==> config.mk <==
export PLATFORM = asap7
export DESIGN_NAME = rename_ctrl_flat
export DESIGN_NICKNAME = d
export VERILOG_FILES = /design/src/rtl/rename_ctrl_pkg.sv /design/src/rtl/rename_ctrl_if.sv /design/src/rtl/rename_ctrl.sv /design/src/flat_wrapper.sv
export SDC_FILE = /design/constraint.sdc
export NUM_CORES = 1
export LEC_CHECK = 0
export ABC_AREA = 1
export BUFFER_PORTS_ARGS = -buffer_cell BUFx4_ASAP7_75t_R
export CAP_MARGIN = 30
export CORE_MARGIN = 2
export CORE_UTILIZATION = 55
export CORNER = WC
export CTS_BUF_LIST = BUFx8_ASAP7_75t_R
export CTS_CLUSTER_DIAMETER = 25
export CTS_CLUSTER_SIZE = 20
export DETAILED_ROUTE_END_ITERATION = 8
export PLACE_DENSITY = 0.86
export SLEW_MARGIN = 20
export SYNTH_ARGS = -nofsm -noshare
export SYNTH_HDL_FRONTEND = slang
export SYNTH_SLANG_ARGS = --single-unit
==> constraint.sdc <==
# times in ps, capacitances in fF
create_clock -name clk -period 1225 [get_ports clk]
set_clock_uncertainty 15 [all_clocks]
set_input_delay 183.75 -clock clk [delete_from_list [all_inputs] [get_ports clk]]
set_output_delay 183.75 -clock clk [all_outputs]
set_load 2 [all_outputs]
==> src/rtl/rename_ctrl_pkg.sv <==
// Shared types and defaults for the register-rename controller.
package rename_ctrl_pkg;

    localparam int unsigned ROB_DEPTH = 8;
    localparam int unsigned REG_ID_W  = 5;

    typedef logic [REG_ID_W-1:0] reg_id_t;

    typedef enum logic [1:0] {
        ST_RUN,
        ST_FLUSH,
        ST_RECOVER
    } rename_state_e;

endpackage

==> src/rtl/rename_ctrl_if.sv <==
// Dispatch, commit/flush and rename-map write bundle between the dispatch stage and rename_ctrl.
interface rename_ctrl_if
    import rename_ctrl_pkg::*;
#(
    parameter int unsigned DATA  = $bits(reg_id_t),
    parameter int unsigned DEPTH = ROB_DEPTH,
    parameter int unsigned WRITE = 2
);
    localparam int unsigned ADDR = $clog2(DEPTH);

    logic [WRITE-1:0]      dis_req;
    logic [WRITE-1:0]      dis_v;
    logic [WRITE*DATA-1:0] dis_rd;
    logic [WRITE-1:0]      dis_ack;
    logic [WRITE*ADDR-1:0] dis_tag;
    logic                  com_e_;
    logic                  flush_req_;
    logic [WRITE-1:0]      map_we_;
    logic [WRITE-1:0]      map_wv;
    logic [WRITE*DATA-1:0] map_wd;
    logic [WRITE*ADDR-1:0] map_waddr;
    logic                  map_flush_;
    logic                  map_inve_;
    logic [ADDR-1:0]       map_invaddr;
    logic                  rob_full;
    logic                  rob_empty;
    logic                  busy;

    modport master (
        output dis_req, dis_v, dis_rd, com_e_, flush_req_,
        input  dis_ack, dis_tag, map_we_, map_wv, map_wd, map_waddr,
               map_flush_, map_inve_, map_invaddr, rob_full, rob_empty, busy
    );

    modport slave (
        input  dis_req, dis_v, dis_rd, com_e_, flush_req_,
        output dis_ack, dis_tag, map_we_, map_wv, map_wd, map_waddr,
               map_flush_, map_inve_, map_invaddr, rob_full, rob_empty, busy
    );

endinterface

==> src/rtl/rename_ctrl.sv <==
// Reorder-buffer tag allocator: grants in-order dispatch lanes, retires the oldest entry,
// and drives the external rename map's write/invalidate/flush ports with zero added latency.
module rename_ctrl
    import rename_ctrl_pkg::*;
#(
    parameter int unsigned DATA  = $bits(reg_id_t),
    parameter int unsigned DEPTH = ROB_DEPTH,
    parameter int unsigned WRITE = 2,
    localparam int unsigned ADDR = $clog2(DEPTH)
) (
    input  logic         clk,
    input  logic         reset,
    rename_ctrl_if.slave bus
);

    localparam int unsigned CW = ADDR + 1;

    rename_state_e   state_q, state_d;
    logic [ADDR-1:0] head_q, head_d;
    logic [ADDR-1:0] tail_q, tail_d;
    logic [CW-1:0]   count_q, count_d;

    logic            flush_c;
    logic            run_c;
    logic            chain_c;
    logic            commit_c;
    logic [CW-1:0]   free_c;
    logic [CW-1:0]   n_grant_c;
    logic [CW-1:0]   tail_sum_c;
    logic [WRITE-1:0] ack_c;

    // Grants use registered occupancy only, so slots freed by a same-cycle commit stay unused.
    always_comb begin
        flush_c   = !reset && !bus.flush_req_;
        run_c     = !reset && (state_q == ST_RUN) && bus.flush_req_;
        free_c    = CW'(DEPTH) - count_q;
        ack_c     = '0;
        n_grant_c = '0;
        chain_c   = 1'b1;
        for (int unsigned i = 0; i < WRITE; i++) begin
            chain_c   = chain_c & bus.dis_req[i];
            ack_c[i]  = run_c && chain_c && (free_c >= CW'(i + 1));
            n_grant_c = n_grant_c + CW'(ack_c[i]);
        end
        commit_c = run_c && !bus.com_e_ && (count_q != '0);
    end

    for (genvar g = 0; g < WRITE; g++) begin : g_lane
        logic [CW-1:0] tag_sum;

        always_comb begin
            tag_sum = CW'(tail_q) + CW'(g);
            if (tag_sum >= CW'(DEPTH)) tag_sum = tag_sum - CW'(DEPTH);
        end

        assign bus.dis_ack[g]                = ack_c[g];
        assign bus.dis_tag[g*ADDR +: ADDR]   = tag_sum[ADDR-1:0];
        assign bus.map_we_[g]                = !ack_c[g];
        assign bus.map_wv[g]                 = bus.dis_v[g];
        assign bus.map_wd[g*DATA +: DATA]    = bus.dis_rd[g*DATA +: DATA];
        assign bus.map_waddr[g*ADDR +: ADDR] = tag_sum[ADDR-1:0];
    end

    assign bus.map_flush_  = !flush_c;
    assign bus.map_inve_   = !commit_c;
    assign bus.map_invaddr = head_q;
    assign bus.rob_full    = (count_q == CW'(DEPTH));
    assign bus.rob_empty   = (count_q == '0);
    assign bus.busy        = (state_q != ST_RUN);

    // Next state: flush overrides everything and empties the buffer on the same edge.
    always_comb begin
        state_d    = state_q;
        head_d     = head_q;
        tail_d     = tail_q;
        count_d    = count_q;
        tail_sum_c = CW'(tail_q) + n_grant_c;
        if (tail_sum_c >= CW'(DEPTH)) tail_sum_c = tail_sum_c - CW'(DEPTH);

        unique case (state_q)
            ST_RUN:     state_d = ST_RUN;
            ST_FLUSH:   state_d = ST_RECOVER;
            ST_RECOVER: state_d = ST_RUN;
            default:    state_d = ST_RUN;
        endcase

        if (run_c) begin
            tail_d  = tail_sum_c[ADDR-1:0];
            count_d = count_q + n_grant_c - CW'(commit_c);
            if (commit_c) begin
                head_d = (head_q == ADDR'(DEPTH - 1)) ? '0 : head_q + ADDR'(1);
            end
        end

        if (flush_c) begin
            state_d = ST_FLUSH;
            head_d  = '0;
            tail_d  = '0;
            count_d = '0;
        end
    end

    always_ff @(posedge clk or posedge reset) begin
        if (reset) begin
            state_q <= ST_RUN;
            head_q  <= '0;
            tail_q  <= '0;
            count_q <= '0;
        end else begin
            state_q <= state_d;
            head_q  <= head_d;
            tail_q  <= tail_d;
            count_q <= count_d;
        end
    end

endmodule

==> src/flat_wrapper.sv <==
// flat-port wrapper written by rule: the top's interface ports become plain ports
module rename_ctrl_flat import rename_ctrl_pkg::*;
#(
    parameter int unsigned DATA  = $bits(reg_id_t),
    parameter int unsigned DEPTH = ROB_DEPTH,
    parameter int unsigned WRITE = 2,
    localparam int unsigned ADDR = $clog2(DEPTH)
)
  (clk, reset, bus_dis_req, bus_dis_v, bus_dis_rd, bus_com_e_, bus_flush_req_, bus_dis_ack, bus_dis_tag, bus_map_we_, bus_map_wv, bus_map_wd, bus_map_waddr, bus_map_flush_, bus_map_inve_, bus_map_invaddr, bus_rob_full, bus_rob_empty, bus_busy);
  rename_ctrl_if #(.DATA(DATA), .DEPTH(DEPTH), .WRITE(WRITE)) bus_i ();
  input  logic clk;
  input  logic reset;
  input wire logic [$bits(bus_i.dis_req)-1:0] bus_dis_req;
  input wire logic [$bits(bus_i.dis_v)-1:0] bus_dis_v;
  input wire logic [$bits(bus_i.dis_rd)-1:0] bus_dis_rd;
  input wire logic [$bits(bus_i.com_e_)-1:0] bus_com_e_;
  input wire logic [$bits(bus_i.flush_req_)-1:0] bus_flush_req_;
  output wire logic [$bits(bus_i.dis_ack)-1:0] bus_dis_ack;
  output wire logic [$bits(bus_i.dis_tag)-1:0] bus_dis_tag;
  output wire logic [$bits(bus_i.map_we_)-1:0] bus_map_we_;
  output wire logic [$bits(bus_i.map_wv)-1:0] bus_map_wv;
  output wire logic [$bits(bus_i.map_wd)-1:0] bus_map_wd;
  output wire logic [$bits(bus_i.map_waddr)-1:0] bus_map_waddr;
  output wire logic [$bits(bus_i.map_flush_)-1:0] bus_map_flush_;
  output wire logic [$bits(bus_i.map_inve_)-1:0] bus_map_inve_;
  output wire logic [$bits(bus_i.map_invaddr)-1:0] bus_map_invaddr;
  output wire logic [$bits(bus_i.rob_full)-1:0] bus_rob_full;
  output wire logic [$bits(bus_i.rob_empty)-1:0] bus_rob_empty;
  output wire logic [$bits(bus_i.busy)-1:0] bus_busy;
  assign bus_i.dis_req = bus_dis_req;
  assign bus_i.dis_v = bus_dis_v;
  assign bus_i.dis_rd = bus_dis_rd;
  assign bus_i.com_e_ = bus_com_e_;
  assign bus_i.flush_req_ = bus_flush_req_;
  assign bus_dis_ack = bus_i.dis_ack;
  assign bus_dis_tag = bus_i.dis_tag;
  assign bus_map_we_ = bus_i.map_we_;
  assign bus_map_wv = bus_i.map_wv;
  assign bus_map_wd = bus_i.map_wd;
  assign bus_map_waddr = bus_i.map_waddr;
  assign bus_map_flush_ = bus_i.map_flush_;
  assign bus_map_inve_ = bus_i.map_inve_;
  assign bus_map_invaddr = bus_i.map_invaddr;
  assign bus_rob_full = bus_i.rob_full;
  assign bus_rob_empty = bus_i.rob_empty;
  assign bus_busy = bus_i.busy;
  rename_ctrl #(.DATA(DATA), .DEPTH(DEPTH), .WRITE(WRITE)) u_core (.clk(clk), .reset(reset), .bus(bus_i));
endmodule
Word-level counts from Yosys, hierarchy flattened
Cells that the tools add are included.
{"block": "word_totals", "ff_bits": 12, "input_bits": 18, "output_inout_bits": 36}
{"block": "classes", "add_sub_neg": 10, "n_lt_le_gt_ge": 5, "n_eq_ne": 3, "muxes": 13, "bitwise": 1, "n_reduce_logical": 23}
{"op": "$mux 3", "n": 9}
{"op": "$logic_and 1x1->1", "n": 9}
{"op": "$sub 3x1->3 const B", "n": 3}
{"op": "$ge 4x4->1 const B", "n": 2}
{"op": "$mux 4", "n": 2}
{"op": "$logic_not 1->1", "n": 7}
{"op": "$reduce_bool 2->1", "n": 3}
{"op": "$add 3x1->4 const B", "n": 1}
{"op": "$add 3x2->4", "n": 1}
{"op": "$add 4x4->4", "n": 1}
{"op": "$eq 4x4->1 const B", "n": 1}
{"op": "$ge 3x4->1 const B", "n": 1}
{"op": "$ge 4x1->1 const B", "n": 1}
{"op": "$ge 4x2->1 const B", "n": 1}
{"op": "$logic_not 4->1", "n": 1}
{"op": "$mux 2", "n": 2}
{"op": "$reduce_bool 4->1", "n": 1}
{"op": "$sub 4x1->4", "n": 1}
{"op": "$sub 4x4->4 const A", "n": 1}
{"op": "$add 3x1->3 const B", "n": 1}
{"op": "$eq 3x3->1 const B", "n": 1}
{"op": "$add 1x1->2", "n": 1}
{"op": "$eq 2x1->1 const B", "n": 1}
{"op": "$logic_not 2->1", "n": 1}
{"op": "other kinds (2)", "n": 2}

Logic depth before layout (Yosys ltp)
Gate-level depths: netlist (run 1).
{"block": "logic_depth", "word_depth": 11, "ltp_mapped": 12}

Worst setup path after synthesis (run 1)
OpenSTA, ideal clock, no wires.
{"block": "synth_path", "path_kind": "input -> register", "startpoint": "input reset", "endpoint": "register u_core.count_q[2]", "setup_time_ps": 39.2, "arrival_time_ps": 486.1, "t_required_ps": 1170.8, "slack_ps": 684.7, "stages": 9, "path_buffers": 0, "cell_sequence": "INVx2 > NAND2x2 > NOR2x1 > NAND2x2 > OAI21x1 > AOI21x1 > FAx1 > NOR2x1 > OAI22x1"}
{"block": "synth_between", "elab_chain_cells": 10}
{"item": "from (decl)", "line": "flat_wrapper.sv:12", "text": "input logic reset;"}
{"item": "$logic_not 1->1 *", "line": "rename_ctrl.sv:34, rename_ctrl.sv:35"}
{"item": "$logic_and 1x1->1 (2 in a row)", "line": "rename_ctrl.sv:35", "text": "run_c = !reset && (state_q == ST_RUN) && bus.flush_req_;"}
{"item": "$logic_and 1x1->1 (2 in a row)", "line": "rename_ctrl.sv:42", "text": "ack_c[i] = run_c && chain_c && (free_c >= CW'(i + 1));"}
{"item": "$add 1x1->2", "line": "rename_ctrl.sv:43", "text": "n_grant_c = n_grant_c + CW'(ack_c[i]);"}
{"item": "$add 4x4->4", "line": "rename_ctrl.sv:89", "text": "count_d = count_q + n_grant_c - CW'(commit_c);"}
{"item": "$sub 4x1->4", "line": "rename_ctrl.sv:89"}
{"item": "$mux 4", "line": "rename_ctrl.sv:87", "text": "if (run_c) begin"}
{"item": "$mux 4", "line": "rename_ctrl.sv:95", "text": "if (flush_c) begin"}
{"item": "to (signal assigned)", "line": "rename_ctrl.sv:113", "text": "count_q <= count_d;"}
{"item": "to (decl)", "line": "rename_ctrl.sv:21", "text": "logic [CW-1:0] count_q, count_d;"}
Every way passes the cells marked *; elsewhere a longest branch is shown, timed or not. The select of a mux whose other input is x is not followed.
A chain may end at the register's enable or synchronous reset.

Worst setup path in the final report (run 1)
{"block": "layout_path", "startpoint": "register u_core.count_q[2]", "endpoint": "output bus_dis_ack[1]"}
{"block": "layout_between", "elab_chain_cells": 3}
{"item": "$sub 4x4->4", "line": "rename_ctrl.sv:36", "text": "free_c = CW'(DEPTH) - count_q;"}
{"item": "$ge 4x2->1", "line": "rename_ctrl.sv:42"}
{"item": "$logic_and 1x1->1", "line": "rename_ctrl.sv:42"}
{"item": "to (decl)", "line": "flat_wrapper.sv:18", "text": "output wire logic [$bits(bus_i.dis_ack)-1:0] bus_dis_ack;"}
Every way passes these cells.

==> impl_metrics.ini, run 1 <==
[cells_and_area]
diodes_inserted = 0
areaGrowthSynthToFinish_pct = 20.2
final_layout_size_suffix_gt1_share_pct = 33.1
final_net_count = 192
final.fill_count = 156

[clocking]
tritoncts = built
post_cts_hold_buffer_count = 0
cts_root_buffer = BUFx8
numCtsBuffers = 3
clock_tree.htree_level_count = 1
cts_setup_buffers = 0
bufs_on_longest_clock_path = 2
clk-insertion-delay-late_ps = 60
cts_num_sinks = 12
ctsResizeCount = 0
clkTransAtPathRegs_ps = 18

[power_and_ir_drop]
leak_pwr_nw = 252
powerDensity_mw_per_mm2 = 2210
power.total_mw = 0.0469
peakVddDrop_mv = 1.29

[hold_path]
timing.hold.worst_path_depth = 1
min_delay_worst_endpoint = u_core.state_q[1]$_DFF_PP0_
path_category_of_the_worst_min_delay_check = reg -> reg
hold_path.startpoint = u_core.state_q[1]$_DFF_PP0_

[grt]
gr-usage-m3_pct = 10.8
grt.total_usage_pct = 4.73
grt_first_pass_wirelength_um = 567
gr-max-usage-layer = M3
vias_in_the_first_global_route = 1207
globalRoutem4Util_pct = 0.983
m2_usage_pct = 8.25
grt_overflow_total = 0
grt_max_degree = 15

[logic_synthesis]
yosysWarnings = 1
synthesis.instances = 150
synth_top_cell_area_share_pct = 25.8
seq_area_frac_synth_pct = 25.8
synth.top_cells.by_area = DFFASRHQNx1 (26%), NOR2x1 (9.4%), BUFx2 (7.8%)
mappedNetlistArea_um2 = 17.7
netlist.top_cell.by_area = DFFASRHQNx1
synth.lib_cells_used.distinct = 28
post_synth.cell_area_avg_um2 = 0.118
synth_seq_cells = 12

[die]
floorplan.core_area_um2 = 30.0
row_count = 20
area_of_the_die_um2 = 93.4
fp.dieW_um = 9.67
initial_core_utilization_pct = 58.8
io-pin-count = 54
die_h_um = 9.67

[drt]
antenna_violating_nets_left = 0
detail_routed_via_count_per_cell = 5.75
drcViolationCount = 0
detailroute.via_count = 1220
detail_route.wirelength_um = 343
drt_first_pass_iters = 2
wl_per_cell_um = 1.62
initialDrtViolationCount = 20

[critical_path]
worstPathArrival_ps = 438
crit-reg2reg-capture = u_core.count_q[1]$_DFFE_PP0P_
endpoint_kind = output port
cp-start-kind = flop
crit_type = reg -> out
reg2regPathDepth = 8
regToRegSetupSlack_ps = 696
worst_ep_required_time_ps = 1026
startpoint_of_the_worst_register_to_register_path = u_core.count_q[3]$_DFFE_PP0P_
worst-path-max-fanout = 7

[sta]
rsz0062_at_grt = false
maxClockFrequency_ghz = 1.57
hold_viol_final = 0
timing.final.setup_violations = 0
slew_headroom_pct = 55.3
fin_hold_ws_ps = 93.6
period_needed_ps = 637
worstMarginPinSlew_ps = 143
fin_setup_tns_ps = 0
timing.final.max_slew_violations = 0
final_worst_path_cycle_share_pct = 52.0

[placement]
place.detailed.hpwl_um = 305
io_buffers = 29
gpl.final_weighted_congestion = 0.494

[status]
result_of_the_run = complete, no violations

[run]
maxCapViolCount = 0
report_power, final:
part | leakage [nW] | switching, mW | total (mW) | internal [mW]
clock network | 13.2 | 0.00330 | 0.0119 | 0.00862
registers | 23.7 | 0.00267 | 0.0109 | 0.00815
logic | 215 | 0.0135 | 0.0241 | 0.0103
cells in the mapped netlist (all sizes together):
library cell / number
OAI22: 2
AND2: 1
OR3: 1
NOR3: 4
OAI21: 7
OA21: 2
AO21: 6
INV: 28
AOI21: 10
AND4: 1
NAND2: 17
FA: 1
TIEHI: 1
NOR2: 24
DFFASRHQN: 12
XOR2: 2
AND3: 4
BUF: 22
NAND3: 5
per-stage QoR:
stage | util (%) | setup WS, ps | area (µm²) | std cells
6_report | 70.7 | 588 | 21.2 | 212
2_1_floorplan | - | 685 | 18.1 | 161
5_1_grt | 70.7 | 572 | 21.2 | 212
4_1_cts | 70.7 | 589 | 21.2 | 212
3_5_place_dp | 68.3 | 595 | 20.5 | 208
3_3_place_gp | 68.3 | 598 | 20.5 | 208
worst max-delay path: stages (launching register included):
cell         delay [ps]
DFFASRHQNx1         138
INVx1                65
NAND2x1              26
NOR2x1               32
NOR2x2               30
NAND2x2              24
INVx2                18
BUFx4                43
metal layers:
metal | wire, µm | vias up
M1 | - | 472
M3 | 179 | 61
M7 | 0 | -
M6 | 0 | 0
M2 | 101 | 638
M4 | 25 | 49
M5 | 36 | 0
state kept, by name, summed over array words and instances (netlist names):
signal and count:
u_core.tail_q 3, u_core.state_q 2, u_core.bus.map_invaddr 3, u_core.count_q 4
logic make-up (layout without fill, tap and decap cells):
logic type / after synthesis / in the layout / synth area share, %
buffers and inverters: 50 / 61 / 17.6
AOI/OAI and AO/OA: 27 / 27 / 17.0
xor gates and xnor gates: 2 / 2 / 1.82
DFF: 12 / 12 / 25.8
other: 1 / 12 / 0.248
and+or+nand+nor: 57 / 57 / 36.4
adders and majority gates: 1 / 1 / 1.16
worst max path at each step:
stage | start | endpoint | slack, ps | cells after the start
finish | u_core.count_q[2]$_DFFE_PP0P_ | bus_dis_ack[1] | 588 | 7
global route | u_core.count_q[2]$_DFFE_PP0P_ | bus_dis_ack[1] | 572 | 7
CTS | u_core.count_q[2]$_DFFE_PP0P_ | bus_dis_ack[1] | 589 | 7
detailed placement | bus_flush_req_ | bus_dis_ack[1] | 595 | 8
global placement | bus_flush_req_ | bus_dis_ack[1] | 598 | 8
floorplan | reset | u_core.count_q[2]$_DFFE_PP0P_ | 685 | 9
cell type report:
class / instances / area [µm²] / share of cell area (%)
multi-input combinational: 87 / 9.96 / 46.9
sequential: 12 / 4.55 / 21.4
timing repair buffer: 29 / 2.96 / 13.9
inverter: 28 / 1.37 / 6.46
tap: 40 / 1.17 / 5.49
clock buffer: 4 / 0.700 / 3.30
tie: 12 / 0.525 / 2.47
placed cells by master (no fill, tap or decap):
master / n
AND3x1: 4
OA21x2: 2
XOR2x2: 2
NOR2x2: 5
NOR3x1: 4
AND2x2: 1
INVx1: 21
TIEHIx1: 12
BUFx4: 29
NAND2x2: 6
INVx2: 5
NAND3x1: 4
AND4x1: 1
NOR2x1: 19
OAI21x1: 7
NAND3x2: 1
BUFx8: 4
FAx1: 1
AOI21x1: 10
OAI22x1: 2
NAND2x1: 11
AO21x1: 6
INVx3: 1
INVx4: 1
DFFASRHQNx1: 12
OR3x1: 1
(Power assumes the default switching activity.)
==> run 2, diff against run 1 <==
--- a/config.mk
+++ b/config.mk
@@ -9,13 +9,13 @@
 export BUFFER_PORTS_ARGS = -buffer_cell BUFx4_ASAP7_75t_R
 export CAP_MARGIN = 30
 export CORE_MARGIN = 2
-export CORE_UTILIZATION = 55
+export CORE_UTILIZATION = 46
 export CORNER = WC
 export CTS_BUF_LIST = BUFx8_ASAP7_75t_R
 export CTS_CLUSTER_DIAMETER = 25
 export CTS_CLUSTER_SIZE = 20
 export DETAILED_ROUTE_END_ITERATION = 8
-export PLACE_DENSITY = 0.86
+export PLACE_DENSITY = 0.77
 export SLEW_MARGIN = 20
 export SYNTH_ARGS = -nofsm -noshare
 export SYNTH_HDL_FRONTEND = slang
==> constraint.sdc (replaced) <==
# times in ps, capacitances in fF
create_clock -name clk -period 570 [get_ports clk]
set_clock_uncertainty 15 [all_clocks]
set_input_delay 85.5 -clock clk [delete_from_list [all_inputs] [get_ports clk]]
set_output_delay 85.5 -clock clk [all_outputs]
set_load 2 [all_outputs]
==> impl_metrics.ini, run 2 (synthesis gave the netlist of run 1 again) <==
[status]
result_of_the_run = complete, no violations

[sta]
period_needed_ps = 533
fin_setup_tns_ps = 0
final_worst_path_cycle_share_pct = 93.5
worstMarginPinSlew_ps = 135
hold_viol_final = 0
timing.final.max_slew_violations = 0
rsz0062_at_grt = false
maxClockFrequency_ghz = 1.88
slew_headroom_pct = 57.7
timing.final.setup_violations = 0

[clocking]
clock_tree.htree_level_count = 1
cts_num_sinks = 12
clk-insertion-delay-late_ps = 60
cts_setup_buffers = 0
numCtsBuffers = 3
cts_root_buffer = BUFx8
post_cts_hold_buffer_count = 0
tritoncts = built
ctsResizeCount = 0
bufs_on_longest_clock_path = 2
clkTransAtPathRegs_ps = 17

[cells_and_area]
final.fill_count = 206
final_net_count = 195
final_cell_mix = BUFx4 (29), INVx1 (21), NOR2x1 (19), DFFASRHQNx1 (12), TIEHIx1 (12)
largest_register_ff_count = 4
largest_register = u_core.count_q
combined_area_of_the_multi_input_logic_cells_um2 = 9.96
fin_cells = 218
register_area_um2 = 4.55
diodes_inserted = 0
final_area_um2 = 21.4
areaGrowthSynthToFinish_pct = 21.1
final_layout_size_suffix_gt1_share_pct = 33.9
fin_util_pct = 59.0
most_common_cell_after_layout_fill_and_taps_aside = BUFx4

[drt]
detail_routed_via_count_per_cell = 5.61
initialDrtViolationCount = 21
wl_per_cell_um = 1.61
antenna_violating_nets_left = 0
drcViolationCount = 0
detailroute.via_count = 1223
drt_first_pass_iters = 4
detail_route.wirelength_um = 350

[placement]
dpl_cell_area_um2 = 20.9
io_buffers = 29
gpl.final_weighted_congestion = 0.476
place.detailed.hpwl_um = 316
placed_cells = 215

[power_and_ir_drop]
powerDensity_mw_per_mm2 = 4510
leak_pwr_nw = 251
power.share.clock_pct = 21.3
peakVddDrop_mv = 1.77
switching_power_mw = 0.0416
cell_int_power_mw = 0.0546
switching_power_as_a_share_of_total_power_pct = 43.1
power_frac_seq_pct = 22.5
power.total_mw = 0.0964
comb_power_share_pct = 56.2

[hold_path]
timing.hold.worst_path_depth = 2
path_category_of_the_worst_min_delay_check = in -> reg

[critical_path]
worst-path-max-fanout = 7
crit-reg2reg-capture = u_core.count_q[1]$_DFFE_PP0P_
reg2regPathDepth = 8
setup.worst_path.end = bus_dis_ack[1]
startpoint_of_the_worst_register_to_register_path = u_core.count_q[2]$_DFFE_PP0P_
crit_path_max_incr_delay_ps = 136
cp_cell_sequence = INVx1, NAND2x1, NOR2x1, NOR2x2, NAND2x2, INVx2, BUFx4
cp-start-kind = flop
critical-path-slowest-cell = DFFASRHQNx1
worstPathArrival_ps = 432
critical_path_launch_point = u_core.count_q[2]$_DFFE_PP0P_
endpoint_kind = output port
crit_type = reg -> out
worst_ep_required_time_ps = 470
regToRegSetupSlack_ps = 51

[die]
area_of_the_die_um2 = 104
die_h_um = 10.2
floorplan.core_area_um2 = 36.2
row_count = 22
initial_core_utilization_pct = 48.7
io-pin-count = 54
fp.dieW_um = 10.2

[grt]
grt_overflow_total = 0
grt_first_pass_wirelength_um = 571
gr-usage-m3_pct = 9.10
globalRoutem4Util_pct = 1.84
grt.total_usage_pct = 4.31
vias_in_the_first_global_route = 1244
gr-max-usage-layer = M3
m2_usage_pct = 7.87
grt_max_degree = 14

[run]
maxCapViolCount = 0
-- run 2: power groups by stage --
stage	Combinational, mW	Sequential (mW)	Clock [mW]
after floorplan	0.0449	0.0209	0
after global placement	0.0542	0.0219	0
after detailed placement	0.0547	0.0220	0
after CTS	0.0549	0.0217	0.0209
after global routing	0.0571	0.0220	0.0216
final	0.0542	0.0217	0.0205
-- run 2: routing by layer --
metal  up-vias  wire length [µm]
M6           0                 0
M4          39                34
M3          63               176
M1         477                 -
M2         636               107
M5           8                31
M7           -                 0
-- run 2: final cells by class --
cell class                 instances  share of cell area (%)
tie                               12                    2.45
clock buffer                       3                    2.45
sequential                        12                    21.3
tap                               44                    6.00
timing repair buffer              32                    14.9
multi-input combinational         87                    46.6
inverter                          28                    6.41
-- run 2: critical path, delay by kind of cell, from the launching register on --
kind | cells | cell delay, ps
flip-flops | 1 | 136
AND/OR/NAND/NOR | 4 | 110
buffers and inverters | 3 | 124
-- run 2: worst min path at each step --
stage,startpoint,to,slack [ps]
final,reset,u_core.state_q[0]$_DFF_PP0_,65
after global routing,reset,u_core.state_q[0]$_DFF_PP0_,68
after CTS,reset,u_core.state_q[0]$_DFF_PP0_,66
after detailed placement,u_core.state_q[1]$_DFF_PP0_,u_core.state_q[1]$_DFF_PP0_,96
after global placement,u_core.state_q[1]$_DFF_PP0_,u_core.state_q[1]$_DFF_PP0_,92
after floorplan,reset,u_core.bus.map_invaddr[0]$_DFFE_PP0P_,65
-- run 2: stage by stage --
stage / hold slack [ps] / setup slack [ps]
5_1_grt: 67.7 / 26.2
3_3_place_gp: 92.2 / 67.2
3_5_place_dp: 95.9 / 51.1
6_report: 65.2 / 37.3
4_1_cts: 66.4 / 36.8
2_1_floorplan: 65.3 / 80.6
